[config.mk]
export PLATFORM = ihp-sg13g2
export DESIGN_NAME = perceptron_trainer
export DESIGN_NICKNAME = d
export VERILOG_FILES = /design/src/rtl/perceptron_pkg.sv /design/src/rtl/perceptron_trainer_update.sv /design/src/rtl/perceptron_trainer.sv
export SDC_FILE = /design/constraint.sdc
export NUM_CORES = 1
export LEC_CHECK = 0
export BUFFER_PORTS_ARGS = -buffer_cell sg13g2_buf_4
export CORE_UTILIZATION = 47
export DETAILED_ROUTE_END_ITERATION = 8
export PLACE_DENSITY = 0.76
export SYNTH_ARGS = -nofsm -noshare
export SYNTH_HDL_FRONTEND = slang
export SYNTH_SLANG_ARGS = --single-unit
[constraint.sdc]
create_clock -name clk -period 1.12 [get_ports clk]
set_input_delay 0.112 -clock clk [delete_from_list [all_inputs] [get_ports clk]]
set_output_delay 0.112 -clock clk [all_outputs]
set_load 0.01 [all_outputs]
[src/rtl/perceptron_pkg.sv]
// perceptron_pkg
// Shared definitions for the perceptron training controller:
//   - state_t      : sequencer states (exposed on the debug port)
//   - LD_* codes   : encoding of the W1W0b_en_i load-select bus
//   - DEF_WIDTH    : default sample width, must match perceptron_dp
package perceptron_pkg;

  localparam int DEF_WIDTH = 8;

  typedef enum logic [3:0] {
    ST_IDLE   = 4'd0,
    ST_LD_B   = 4'd1,
    ST_LD_W0  = 4'd2,
    ST_LD_W1  = 4'd3,
    ST_FEED   = 4'd4,
    ST_WAIT   = 4'd5,
    ST_READ   = 4'd6,
    ST_CAPT   = 4'd7,
    ST_RESULT = 4'd8,
    ST_UPD    = 4'd9
  } state_t;

  // W1W0b_en_i codes; the data bit on b_i/W0_i/W1_i is valid in the same cycle.
  localparam logic [1:0] LD_NONE = 2'b00;
  localparam logic [1:0] LD_B    = 2'b01;
  localparam logic [1:0] LD_W0   = 2'b10;
  localparam logic [1:0] LD_W1   = 2'b11;

endpackage

[src/rtl/perceptron_trainer_update.sv]
// perceptron_update
// Combinational binary perceptron update rule (weights are +1/-1 stored as 1/0).
//   x0, x1   : signed sample of the misclassified example
//   target   : label (1 = class +1)
//   w0, w1   : current weights
//   b_new, w0_new, w1_new : updated bias/weights
// The bias always moves to the target. A weight follows sign(x)*target, which
// in the 1/0 encoding is target XOR sign-bit; a zero input carries no
// information about direction, so that weight is left unchanged.
module perceptron_update
  import perceptron_pkg::*;
#(
  parameter int WIDTH = DEF_WIDTH
) (
  input  logic signed [WIDTH-1:0] x0,
  input  logic signed [WIDTH-1:0] x1,
  input  logic                    target,
  input  logic                    w0,
  input  logic                    w1,
  output logic                    b_new,
  output logic                    w0_new,
  output logic                    w1_new
);

  always_comb begin
    b_new  = target;
    w0_new = (x0 != '0) ? (target ^ x0[WIDTH-1]) : w0;
    w1_new = (x1 != '0) ? (target ^ x1[WIDTH-1]) : w1;
  end

endmodule

[src/rtl/perceptron_trainer.sv]
// perceptron_trainer
// Sequencer and online-training controller driving perceptron_dp.
// Ports:
//   clk, reset            : clock (rising edge), async active-low reset
//   s_valid/s_ready       : sample stream; s_x0, s_x1 signed, s_target label,
//                           s_train enables the weight update on error
//   cfg_we, cfg_b/w0/w1   : load initial weights (only honoured in IDLE)
//   r_valid/r_ready       : result stream; r_y classification, r_err = r_y != target
//   err_cnt               : saturating count of training-mode errors
//   en_in_path, en_out_path, W1W0b_en_i, b_i, W0_i, W1_i, X0_i, X1_i : to perceptron_dp
//   Y_o                   : classification from perceptron_dp
//   dbg_state             : current sequencer state
//
// Handshake rule (both streams): a transfer happens at a rising edge where
// valid and ready are both high. r_valid is a pure function of the state and
// never looks at r_ready; once raised, r_valid/r_y/r_err hold until taken.
module perceptron_trainer
  import perceptron_pkg::*;
#(
  parameter int WIDTH  = DEF_WIDTH,
  parameter int DP_LAT = 2,
  parameter int CNT_W  = 16
) (
  input  logic                    clk,
  input  logic                    reset,
  input  logic                    s_valid,
  output logic                    s_ready,
  input  logic signed [WIDTH-1:0] s_x0,
  input  logic signed [WIDTH-1:0] s_x1,
  input  logic                    s_target,
  input  logic                    s_train,
  input  logic                    cfg_we,
  input  logic                    cfg_b,
  input  logic                    cfg_w0,
  input  logic                    cfg_w1,
  output logic                    r_valid,
  input  logic                    r_ready,
  output logic                    r_y,
  output logic                    r_err,
  output logic [CNT_W-1:0]        err_cnt,
  output logic                    en_in_path,
  output logic                    en_out_path,
  output logic [1:0]              W1W0b_en_i,
  output logic                    b_i,
  output logic                    W0_i,
  output logic                    W1_i,
  output logic signed [WIDTH-1:0] X0_i,
  output logic signed [WIDTH-1:0] X1_i,
  input  logic                    Y_o,
  output logic [3:0]              dbg_state
);

  // WAIT counts 0 .. DP_LAT-1; keep at least one bit so DP_LAT <= 1 still elaborates.
  localparam int WC_W        = (DP_LAT > 1) ? $clog2(DP_LAT) : 1;
  localparam int WAIT_LAST_I = (DP_LAT > 0) ? DP_LAT - 1 : 0;
  localparam logic [WC_W-1:0] WAIT_LAST = WC_W'(WAIT_LAST_I);

  state_t                    state_q, state_d;
  logic                      b_q, w0_q, w1_q;
  logic                      dirty_q;
  logic signed [WIDTH-1:0]   x0_q, x1_q;
  logic                      tgt_q, trn_q;
  logic [WC_W-1:0]           wcnt_q;
  logic                      r_y_q, r_err_q;
  logic [CNT_W-1:0]          err_cnt_q;
  logic                      b_new, w0_new, w1_new;

  perceptron_update #(
    .WIDTH (WIDTH)
  ) u_update (
    .x0     (x0_q),
    .x1     (x1_q),
    .target (tgt_q),
    .w0     (w0_q),
    .w1     (w1_q),
    .b_new  (b_new),
    .w0_new (w0_new),
    .w1_new (w1_new)
  );

  // State register
  always_ff @(posedge clk or negedge reset) begin
    if (!reset) state_q <= ST_IDLE;
    else        state_q <= state_d;
  end

  // Next-state logic. In IDLE a config write wins over everything, then a
  // pending reload, and only then a new sample.
  always_comb begin
    state_d = state_q;
    unique case (state_q)
      ST_IDLE: begin
        if (cfg_we)       state_d = ST_IDLE;
        else if (dirty_q) state_d = ST_LD_B;
        else if (s_valid) state_d = ST_FEED;
      end
      ST_LD_B:   state_d = ST_LD_W0;
      ST_LD_W0:  state_d = ST_LD_W1;
      ST_LD_W1:  state_d = ST_IDLE;
      ST_FEED:   state_d = (DP_LAT == 0) ? ST_READ : ST_WAIT;
      ST_WAIT:   if (wcnt_q == WAIT_LAST) state_d = ST_READ;
      ST_READ:   state_d = ST_CAPT;
      ST_CAPT:   state_d = ST_RESULT;
      ST_RESULT: begin
        if (r_ready) state_d = (trn_q && r_err_q) ? ST_UPD : ST_IDLE;
      end
      ST_UPD:    state_d = ST_IDLE;
      default:   state_d = ST_IDLE;
    endcase
  end

  // Output decode
  always_comb begin
    s_ready     = 1'b0;
    r_valid     = 1'b0;
    en_in_path  = 1'b0;
    en_out_path = 1'b0;
    W1W0b_en_i  = LD_NONE;
    b_i         = 1'b0;
    W0_i        = 1'b0;
    W1_i        = 1'b0;
    unique case (state_q)
      ST_IDLE:   s_ready = !dirty_q && !cfg_we;
      ST_LD_B:   begin W1W0b_en_i = LD_B;  b_i  = b_q;  end
      ST_LD_W0:  begin W1W0b_en_i = LD_W0; W0_i = w0_q; end
      ST_LD_W1:  begin W1W0b_en_i = LD_W1; W1_i = w1_q; end
      ST_FEED:   en_in_path  = 1'b1;
      ST_READ:   en_out_path = 1'b1;
      ST_RESULT: r_valid     = 1'b1;
      default:   ;
    endcase
  end

  // Shadow weights, captured sample, wait counter, result and error counter
  always_ff @(posedge clk or negedge reset) begin
    if (!reset) begin
      b_q       <= 1'b0;
      w0_q      <= 1'b1;
      w1_q      <= 1'b1;
      dirty_q   <= 1'b1;
      x0_q      <= '0;
      x1_q      <= '0;
      tgt_q     <= 1'b0;
      trn_q     <= 1'b0;
      wcnt_q    <= '0;
      r_y_q     <= 1'b0;
      r_err_q   <= 1'b0;
      err_cnt_q <= '0;
    end else begin
      if (state_q == ST_IDLE) begin
        if (cfg_we) begin
          b_q     <= cfg_b;
          w0_q    <= cfg_w0;
          w1_q    <= cfg_w1;
          dirty_q <= 1'b1;
        end else if (dirty_q) begin
          // Leaving for the load sequence; shadows are now in flight.
          dirty_q <= 1'b0;
        end else if (s_valid && s_ready) begin
          x0_q  <= s_x0;
          x1_q  <= s_x1;
          tgt_q <= s_target;
          trn_q <= s_train;
        end
      end

      if (state_q == ST_UPD) begin
        b_q     <= b_new;
        w0_q    <= w0_new;
        w1_q    <= w1_new;
        dirty_q <= 1'b1;
      end

      if (state_q == ST_FEED) wcnt_q <= '0;
      else if (state_q == ST_WAIT) wcnt_q <= wcnt_q + WC_W'(1);

      if (state_q == ST_CAPT) begin
        r_y_q   <= Y_o;
        r_err_q <= Y_o ^ tgt_q;
      end

      if (state_q == ST_RESULT && r_ready && trn_q && r_err_q && (err_cnt_q != '1))
        err_cnt_q <= err_cnt_q + CNT_W'(1);
    end
  end

  assign X0_i      = x0_q;
  assign X1_i      = x1_q;
  assign r_y       = r_y_q;
  assign r_err     = r_err_q;
  assign err_cnt   = err_cnt_q;
  assign dbg_state = state_q;

endmodule

==> results.py, run 1 <==
metrics = {
    "min_path": {
        "worst_hold_path.endpoint": "X1_i[6]$_DFFE_PN0P_",
        "hold_path.class": "in -> reg",
        "worstHoldStart": "s_x1[6]",
        "hold_depth": 2,
    },
    "route": {
        "routed_via_density": 5.64,
        "wl_per_cell_um": 25.6,
        "vias": 1998,
        "ant_nets": 0,
        "drcViolationCount": 0,
        "dr.pass1.iters": 6,
        "drt_iter0_markers": 77,
        "drt-total-wl_mm": 9.05,
    },
    "worst_setup_path": {
        "rrSetupSlack_ns": 0.02,
        "r2r_start": "err_cnt[0]$_DFFE_PN0P_",
        "arrival_ns": 1.21,
        "cp_data_required_time_ns": 1.23,
        "crit_fanout": 4,
        "worstReg2RegEnd": "err_cnt[14]$_DFFE_PN0P_",
        "end_kind": "flop",
        "start_kind": "flop",
        "ff2ff_path_depth": 5,
        "crit_type": "reg -> reg",
    },
    "timing": {
        "setup_ws_ns": 0.0166,
        "finalSetupViolations": 0,
        "rsz0062_at_grt": "yes",
        "post-route-period-util_pct": 98.5,
        "holdWs_ns": 0.0750,
        "slew_viol_final": 0,
        "period_minus_slack_ns": 1.10,
        "skew_ns": 0.00368,
        "slew_headroom_pct": 89.8,
        "setup_tns_ns": 0,
        "hold_viol": 0,
        "drv_fanout": 0,
        "tightest_slew_ns": 0.256,
        "clock.fmax_ghz": 0.906,
    },
    "pwr": {
        "vdd_ir_drop_max_uv": 11700,
        "fin_total_pwr_mw": 5.88,
        "power_density_mw_per_mm2": 990,
        "leakage_nw": 209,
    },
    "clocking": {
        "root_buffer": "buf_4",
        "clk_pin_slew_ns": 0.04,
        "cts_hold_buf": 0,
        "htree_levels": 3,
        "clk_latency_ns": 0.22,
        "clk_path_buf_depth": 2,
        "cts_buffers": 9,
        "cts_tree": "done",
        "cts_sinks": 45,
    },
    "logic_synthesis": {
        "yosys_warnings": 1,
        "synth.distinct_cells": 28,
        "ys_ff_latch": 45,
        "syn_avg_cell_area_um2": 19.3,
        "synth_top_cell_area_share_pct": 53.0,
        "synth.area.top_cells": "dfrbpq_1 53%, mux2_1 13%, nand2_1 3.1%",
        "ys.flop_type": "dfrbpq_1",
        "netlist_area_mm2": 0.00416,
        "synth_area_leader_cell": "dfrbpq_1",
        "netlist_instances": 216,
        "synth_seq_area_share_pct": 53.0,
        "synth_nets": 243,
        "yosysMostFrequentCell": "dfrbpq_1",
        "synth_common_cells": "45 x dfrbpq_1, 29 x mux2_1, 18 x nand2_1",
    },
    "final_layout": {
        "syn2layout_area_growth_pct": 42.6,
        "n_antenna_cell": 0,
        "fin_nets": 380,
        "nFillCells": 387,
        "regArea_mm2": 0.00222,
        "multi_input_area_mm2": 0.00193,
        "drive_gt1_share_pct": 35.6,
    },
    "floorplanning": {
        "initial_core_util_pct": 49.0,
        "rows": 24,
        "fp.dieArea_mm2": 0.0167,
        "core_area_mm2": 0.00849,
        "io-pin-count": 74,
        "tap_cells": 0,
        "dieHeight_um": 129,
        "fp.dieW_um": 129,
    },
    "outcome": {
        "status": "finished, final reports clean",
    },
    "job": {
        "maxCapViolCount": 0,
    },
    "place": {
        "hpwl_mm": 7.20,
        "globalplace.congestion": 0.543,
        "port_buffers": 73,
        "pre_cts_slack_ns": -0.0142,
    },
    "global_routing": {
        "grt_use_total_pct": 7.53,
        "grt_max_degree": 9,
        "grt_pass1_vias": 2078,
        "grt_pass1_wl_mm": 13.7,
        "overflow": 0,
        "antenna_found_initial": 0,
    },
}
-- sequential cells by signal, indices dropped and copies added, names as in the netlist, 4 cells and up --
register / cells
X0_i: 8
err_cnt: 16
dbg_state: 4
X1_i: 8
-- cell usage in the layout (no fill, tap or decap), types with 4 or more instances in the layout --
master and n:
inv_1 9, dfrbpq_2 6, buf_1 44, nand3_1 12, and2_1 5, nand2_1 15, nor4_2 5, o21ai_1 11
buf_2 7, dfrbpq_1 39, buf_8 4, or2_1 7, nor2b_1 5, buf_4 87, and4_1 6, mux2_1 29
nand4_1 8, a21oi_1 6, xnor2_1 8, nor4_1 4, nor2_1 6, nor3_2 4
-- timing repair --
item | 4_1_cts | 5_1_grt
pin swaps | 0 | 13
setup buffers | 1 | 13
gates resized for setup | 14 | 22
endpoints found under the setup margin | 25 | 41
-- critical path: stages, from the launching register on --
cell and delay (ns):
dfrbpq_2 0.20, nand4_1 0.17, buf_1 0.11, nor4_2 0.20, nand4_1 0.15, mux2_1 0.16
-- per-stage QoR --
stage                     cells  instance area, um2  util, %
after global placement      328                5500     64.8
after floorplan             216                4200        -
after CTS                   341                5720     67.3
after global routing        354                5930     69.9
final                       354                5930     69.9
after detailed placement    328                5500     64.8
-- final cells by class --
cell class	instances	area share (%)
flip-flops and latches	45	37.3
inverters	6	0.550
clock inverters	3	0.275
repair buffers	133	27.1
multi-input cells	158	32.5
clock buffers	9	2.20
-- layer usage --
layer | wire (um) | up-vias | share of wire [%] | GRT usage [%]
Metal1 | - | 1088 | - | -
Metal2 | 4910 | 872 | 54 | 19.4
Metal3 | 3960 | 36 | 44 | 11.6
Metal4 | 176 | 2 | 1.9 | 0
Metal5 | 7 | - | 0.077 | 0
-- worst max path at each step --
| stage | to | startpoint | slack, ns | cells after the start |
|---|---|---|---|---|
| after global routing | err_cnt[14]$_DFFE_PN0P_ | err_cnt[2]$_DFFE_PN0P_ | -0.07 | 5 |
| final | err_cnt[14]$_DFFE_PN0P_ | err_cnt[0]$_DFFE_PN0P_ | 0.02 | 5 |
| after floorplan | err_cnt[10]$_DFFE_PN0P_ | err_cnt[3]$_DFFE_PN0P_ | -0.01 | 4 |
| after global placement | X1_i[1]$_DFFE_PN0P_ | dbg_state[0]$_DFFE_PN0P_ | 0.01 | 5 |
| after detailed placement | err_cnt[7]$_DFFE_PN0P_ | err_cnt[3]$_DFFE_PN0P_ | -0.01 | 5 |
| after CTS | err_cnt[7]$_DFFE_PN0P_ | err_cnt[3]$_DFFE_PN0P_ | -0.02 | 5 |
-- cells by family (layout without fill, tap and decap cells) --
kind of cell,count (synthesis),in the layout,synth area share (%)
simple gates,97,97,22.6
flops,45,45,53.0
mux,31,31,13.6
compound gates,22,22,5.10
buf+inv,13,151,2.92
xor+xnor,8,8,2.79
-- report_power, final --
group	internal [mW]	total (mW)	switching (mW)
clock network	0.303	0.650	0.347
logic	1.21	2.04	0.830
registers	2.89	3.19	0.298
total	4.40	5.88	1.47
Note: power is estimated with default switching activity, not from simulation.
==> run 2, diff against run 1 <==
- MAX_ROUTING_LAYER: unset -> Metal4
==> run 2 against run 1 <==
Cell count is 0.28% higher. Core utilization barely moved. Worst setup slack worse by 0.0089 ns. Via count rose by 0.95%. Design area about the same. Fmax shrank 0.80%. Critical path type unchanged. Largest cell class unchanged.
==> results.py, run 2 (synthesis gave the netlist of run 1 again) <==
metrics = {
    "outcome": {
        "status": "finished, final reports clean",
    },
    "worst_setup_path": {
        "r2r_start": "err_cnt[0]$_DFFE_PN0P_",
        "ff2ff_path_depth": 5,
        "start_kind": "flop",
        "arrival_ns": 1.22,
        "critical-path-slowest-cell": "dfrbpq_2",
        "crit_fanout": 4,
        "path_common_cell": "nand4_1",
        "end_kind": "flop",
        "crit_family": "simple AND/OR/NAND/NOR gates",
        "cp_data_required_time_ns": 1.23,
        "worstReg2RegEnd": "err_cnt[14]$_DFFE_PN0P_",
        "crit_type": "reg -> reg",
        "crit_chain": "nand4_1 > buf_1 > nor4_2 > nand4_1 > mux2_1",
        "path_buf_inv": 1,
        "max_stage_delay_ns": 0.20,
        "rrSetupSlack_ns": 0.008,
    },
    "min_path": {
        "hold_depth": 2,
        "hold_path.class": "in -> reg",
        "worst_hold_path.endpoint": "X1_i[3]$_DFFE_PN0P_",
        "worstHoldStart": "s_x1[3]",
    },
    "floorplanning": {
        "fp.dieW_um": 129,
        "tap_cells": 0,
        "rows": 24,
        "fp.dieArea_mm2": 0.0167,
        "dieHeight_um": 129,
        "io-pin-count": 74,
        "initial_core_util_pct": 49.0,
        "core_area_mm2": 0.00849,
    },
    "route": {
        "routed_via_density": 5.68,
        "vias": 2017,
        "ant_nets": 0,
        "drt_iter0_markers": 97,
        "dr.pass1.iters": 4,
        "wl_per_cell_um": 25.4,
        "drcViolationCount": 0,
        "drt-total-wl_mm": 9.02,
    },
    "place": {
        "port_buffers": 73,
        "pre_cts_slack_ns": -0.0142,
        "globalplace.congestion": 0.678,
        "placedCellCount": 328,
        "hpwl_mm": 7.20,
    },
    "timing": {
        "setup_tns_ns": 0,
        "drv_fanout": 0,
        "holdWs_ns": 0.0724,
        "tightest_slew_ns": 0.252,
        "slew_viol_final": 0,
        "finalSetupViolations": 0,
        "rsz0062_at_grt": "yes",
        "hold_viol": 0,
        "period_minus_slack_ns": 1.11,
        "post-route-period-util_pct": 99.3,
        "setup_ws_ns": 0.00777,
        "skew_ns": 0.00290,
        "slew_headroom_pct": 90.0,
        "clock.fmax_ghz": 0.899,
    },
    "global_routing": {
        "antenna_found_initial": 0,
        "grt_max_degree": 9,
        "grt_use_total_pct": 10.5,
        "grt_pass1_vias": 2086,
        "overflow": 0,
        "grt_pass1_wl_mm": 13.7,
    },
    "clocking": {
        "htree_levels": 3,
        "clk_latency_ns": 0.23,
        "cts_hold_buf": 0,
        "cts_sinks": 45,
        "cts_buffers": 9,
        "root_buffer": "buf_4",
        "cts_tree": "done",
        "clk_path_buf_depth": 2,
        "clk_pin_slew_ns": 0.05,
    },
    "final_layout": {
        "largest_reg_flops": 16,
        "fin_nets": 381,
        "drive_gt1_share_pct": 34.9,
        "layout_common_cells": "87 x buf_4, 46 x buf_1, 39 x dfrbpq_1",
        "syn2layout_area_growth_pct": 42.7,
        "finalNonFillerCells": 355,
        "n_antenna_cell": 0,
        "final_common_cell": "buf_4",
    },
    "pwr": {
        "vdd_ir_drop_max_uv": 11600,
        "leakage_nw": 209,
        "fin_total_pwr_mw": 5.88,
        "power_density_mw_per_mm2": 991,
    },
    "job": {
        "maxCapViolCount": 0,
    },
}
[run 2: power by group]
part | total [mW] | switching (mW) | internal (mW)
clock | 0.652 | 0.348 | 0.303
combinational | 2.04 | 0.827 | 1.21
sequential | 3.19 | 0.300 | 2.89
[run 2: cell type report]
class                      instances  area (um2)
clock buffer                       9         131
clock inverter                     3        16.3
fill                             387        2560
inverter                           6        32.7
multi-input combinational        158        1930
sequential                        45        2220
timing repair buffer             134        1610
[run 2: how the worst max path moves through the flow]
stage	to	slack (ns)	start	depth (start not counted)
2_1_floorplan	err_cnt[10]$_DFFE_PN0P_	-0.01	err_cnt[3]$_DFFE_PN0P_	4
3_3_place_gp	X1_i[1]$_DFFE_PN0P_	0.01	dbg_state[0]$_DFFE_PN0P_	5
3_5_place_dp	err_cnt[7]$_DFFE_PN0P_	-0.01	err_cnt[3]$_DFFE_PN0P_	5
4_1_cts	err_cnt[7]$_DFFE_PN0P_	-0.02	err_cnt[3]$_DFFE_PN0P_	5
5_1_grt	err_cnt[14]$_DFFE_PN0P_	-0.07	err_cnt[2]$_DFFE_PN0P_	5
6_report	err_cnt[14]$_DFFE_PN0P_	0.008	err_cnt[0]$_DFFE_PN0P_	5
[run 2: metal layers]
layer	wire length, um	vias to the layer above	global-route usage, %
Metal3	3930	46	11.6
Metal1	-	1088	-
Metal2	4850	883	19.4
Metal4	237	0	0
Metal5	0	-	-
[run 2: metrics by stage]
stage	area, um2	util [%]
finish	5930	69.9
global route	5930	69.9
CTS	5720	67.3
detailed placement	5500	64.8
global placement	5500	64.8
floorplan	4200	-
[run 2: repair_timing]
action / CTS / global route
pin swaps: 0 / 14
setup buffers: 1 / 14
resized for setup: 14 / 20
endpoints found under the setup margin: 25 / 41
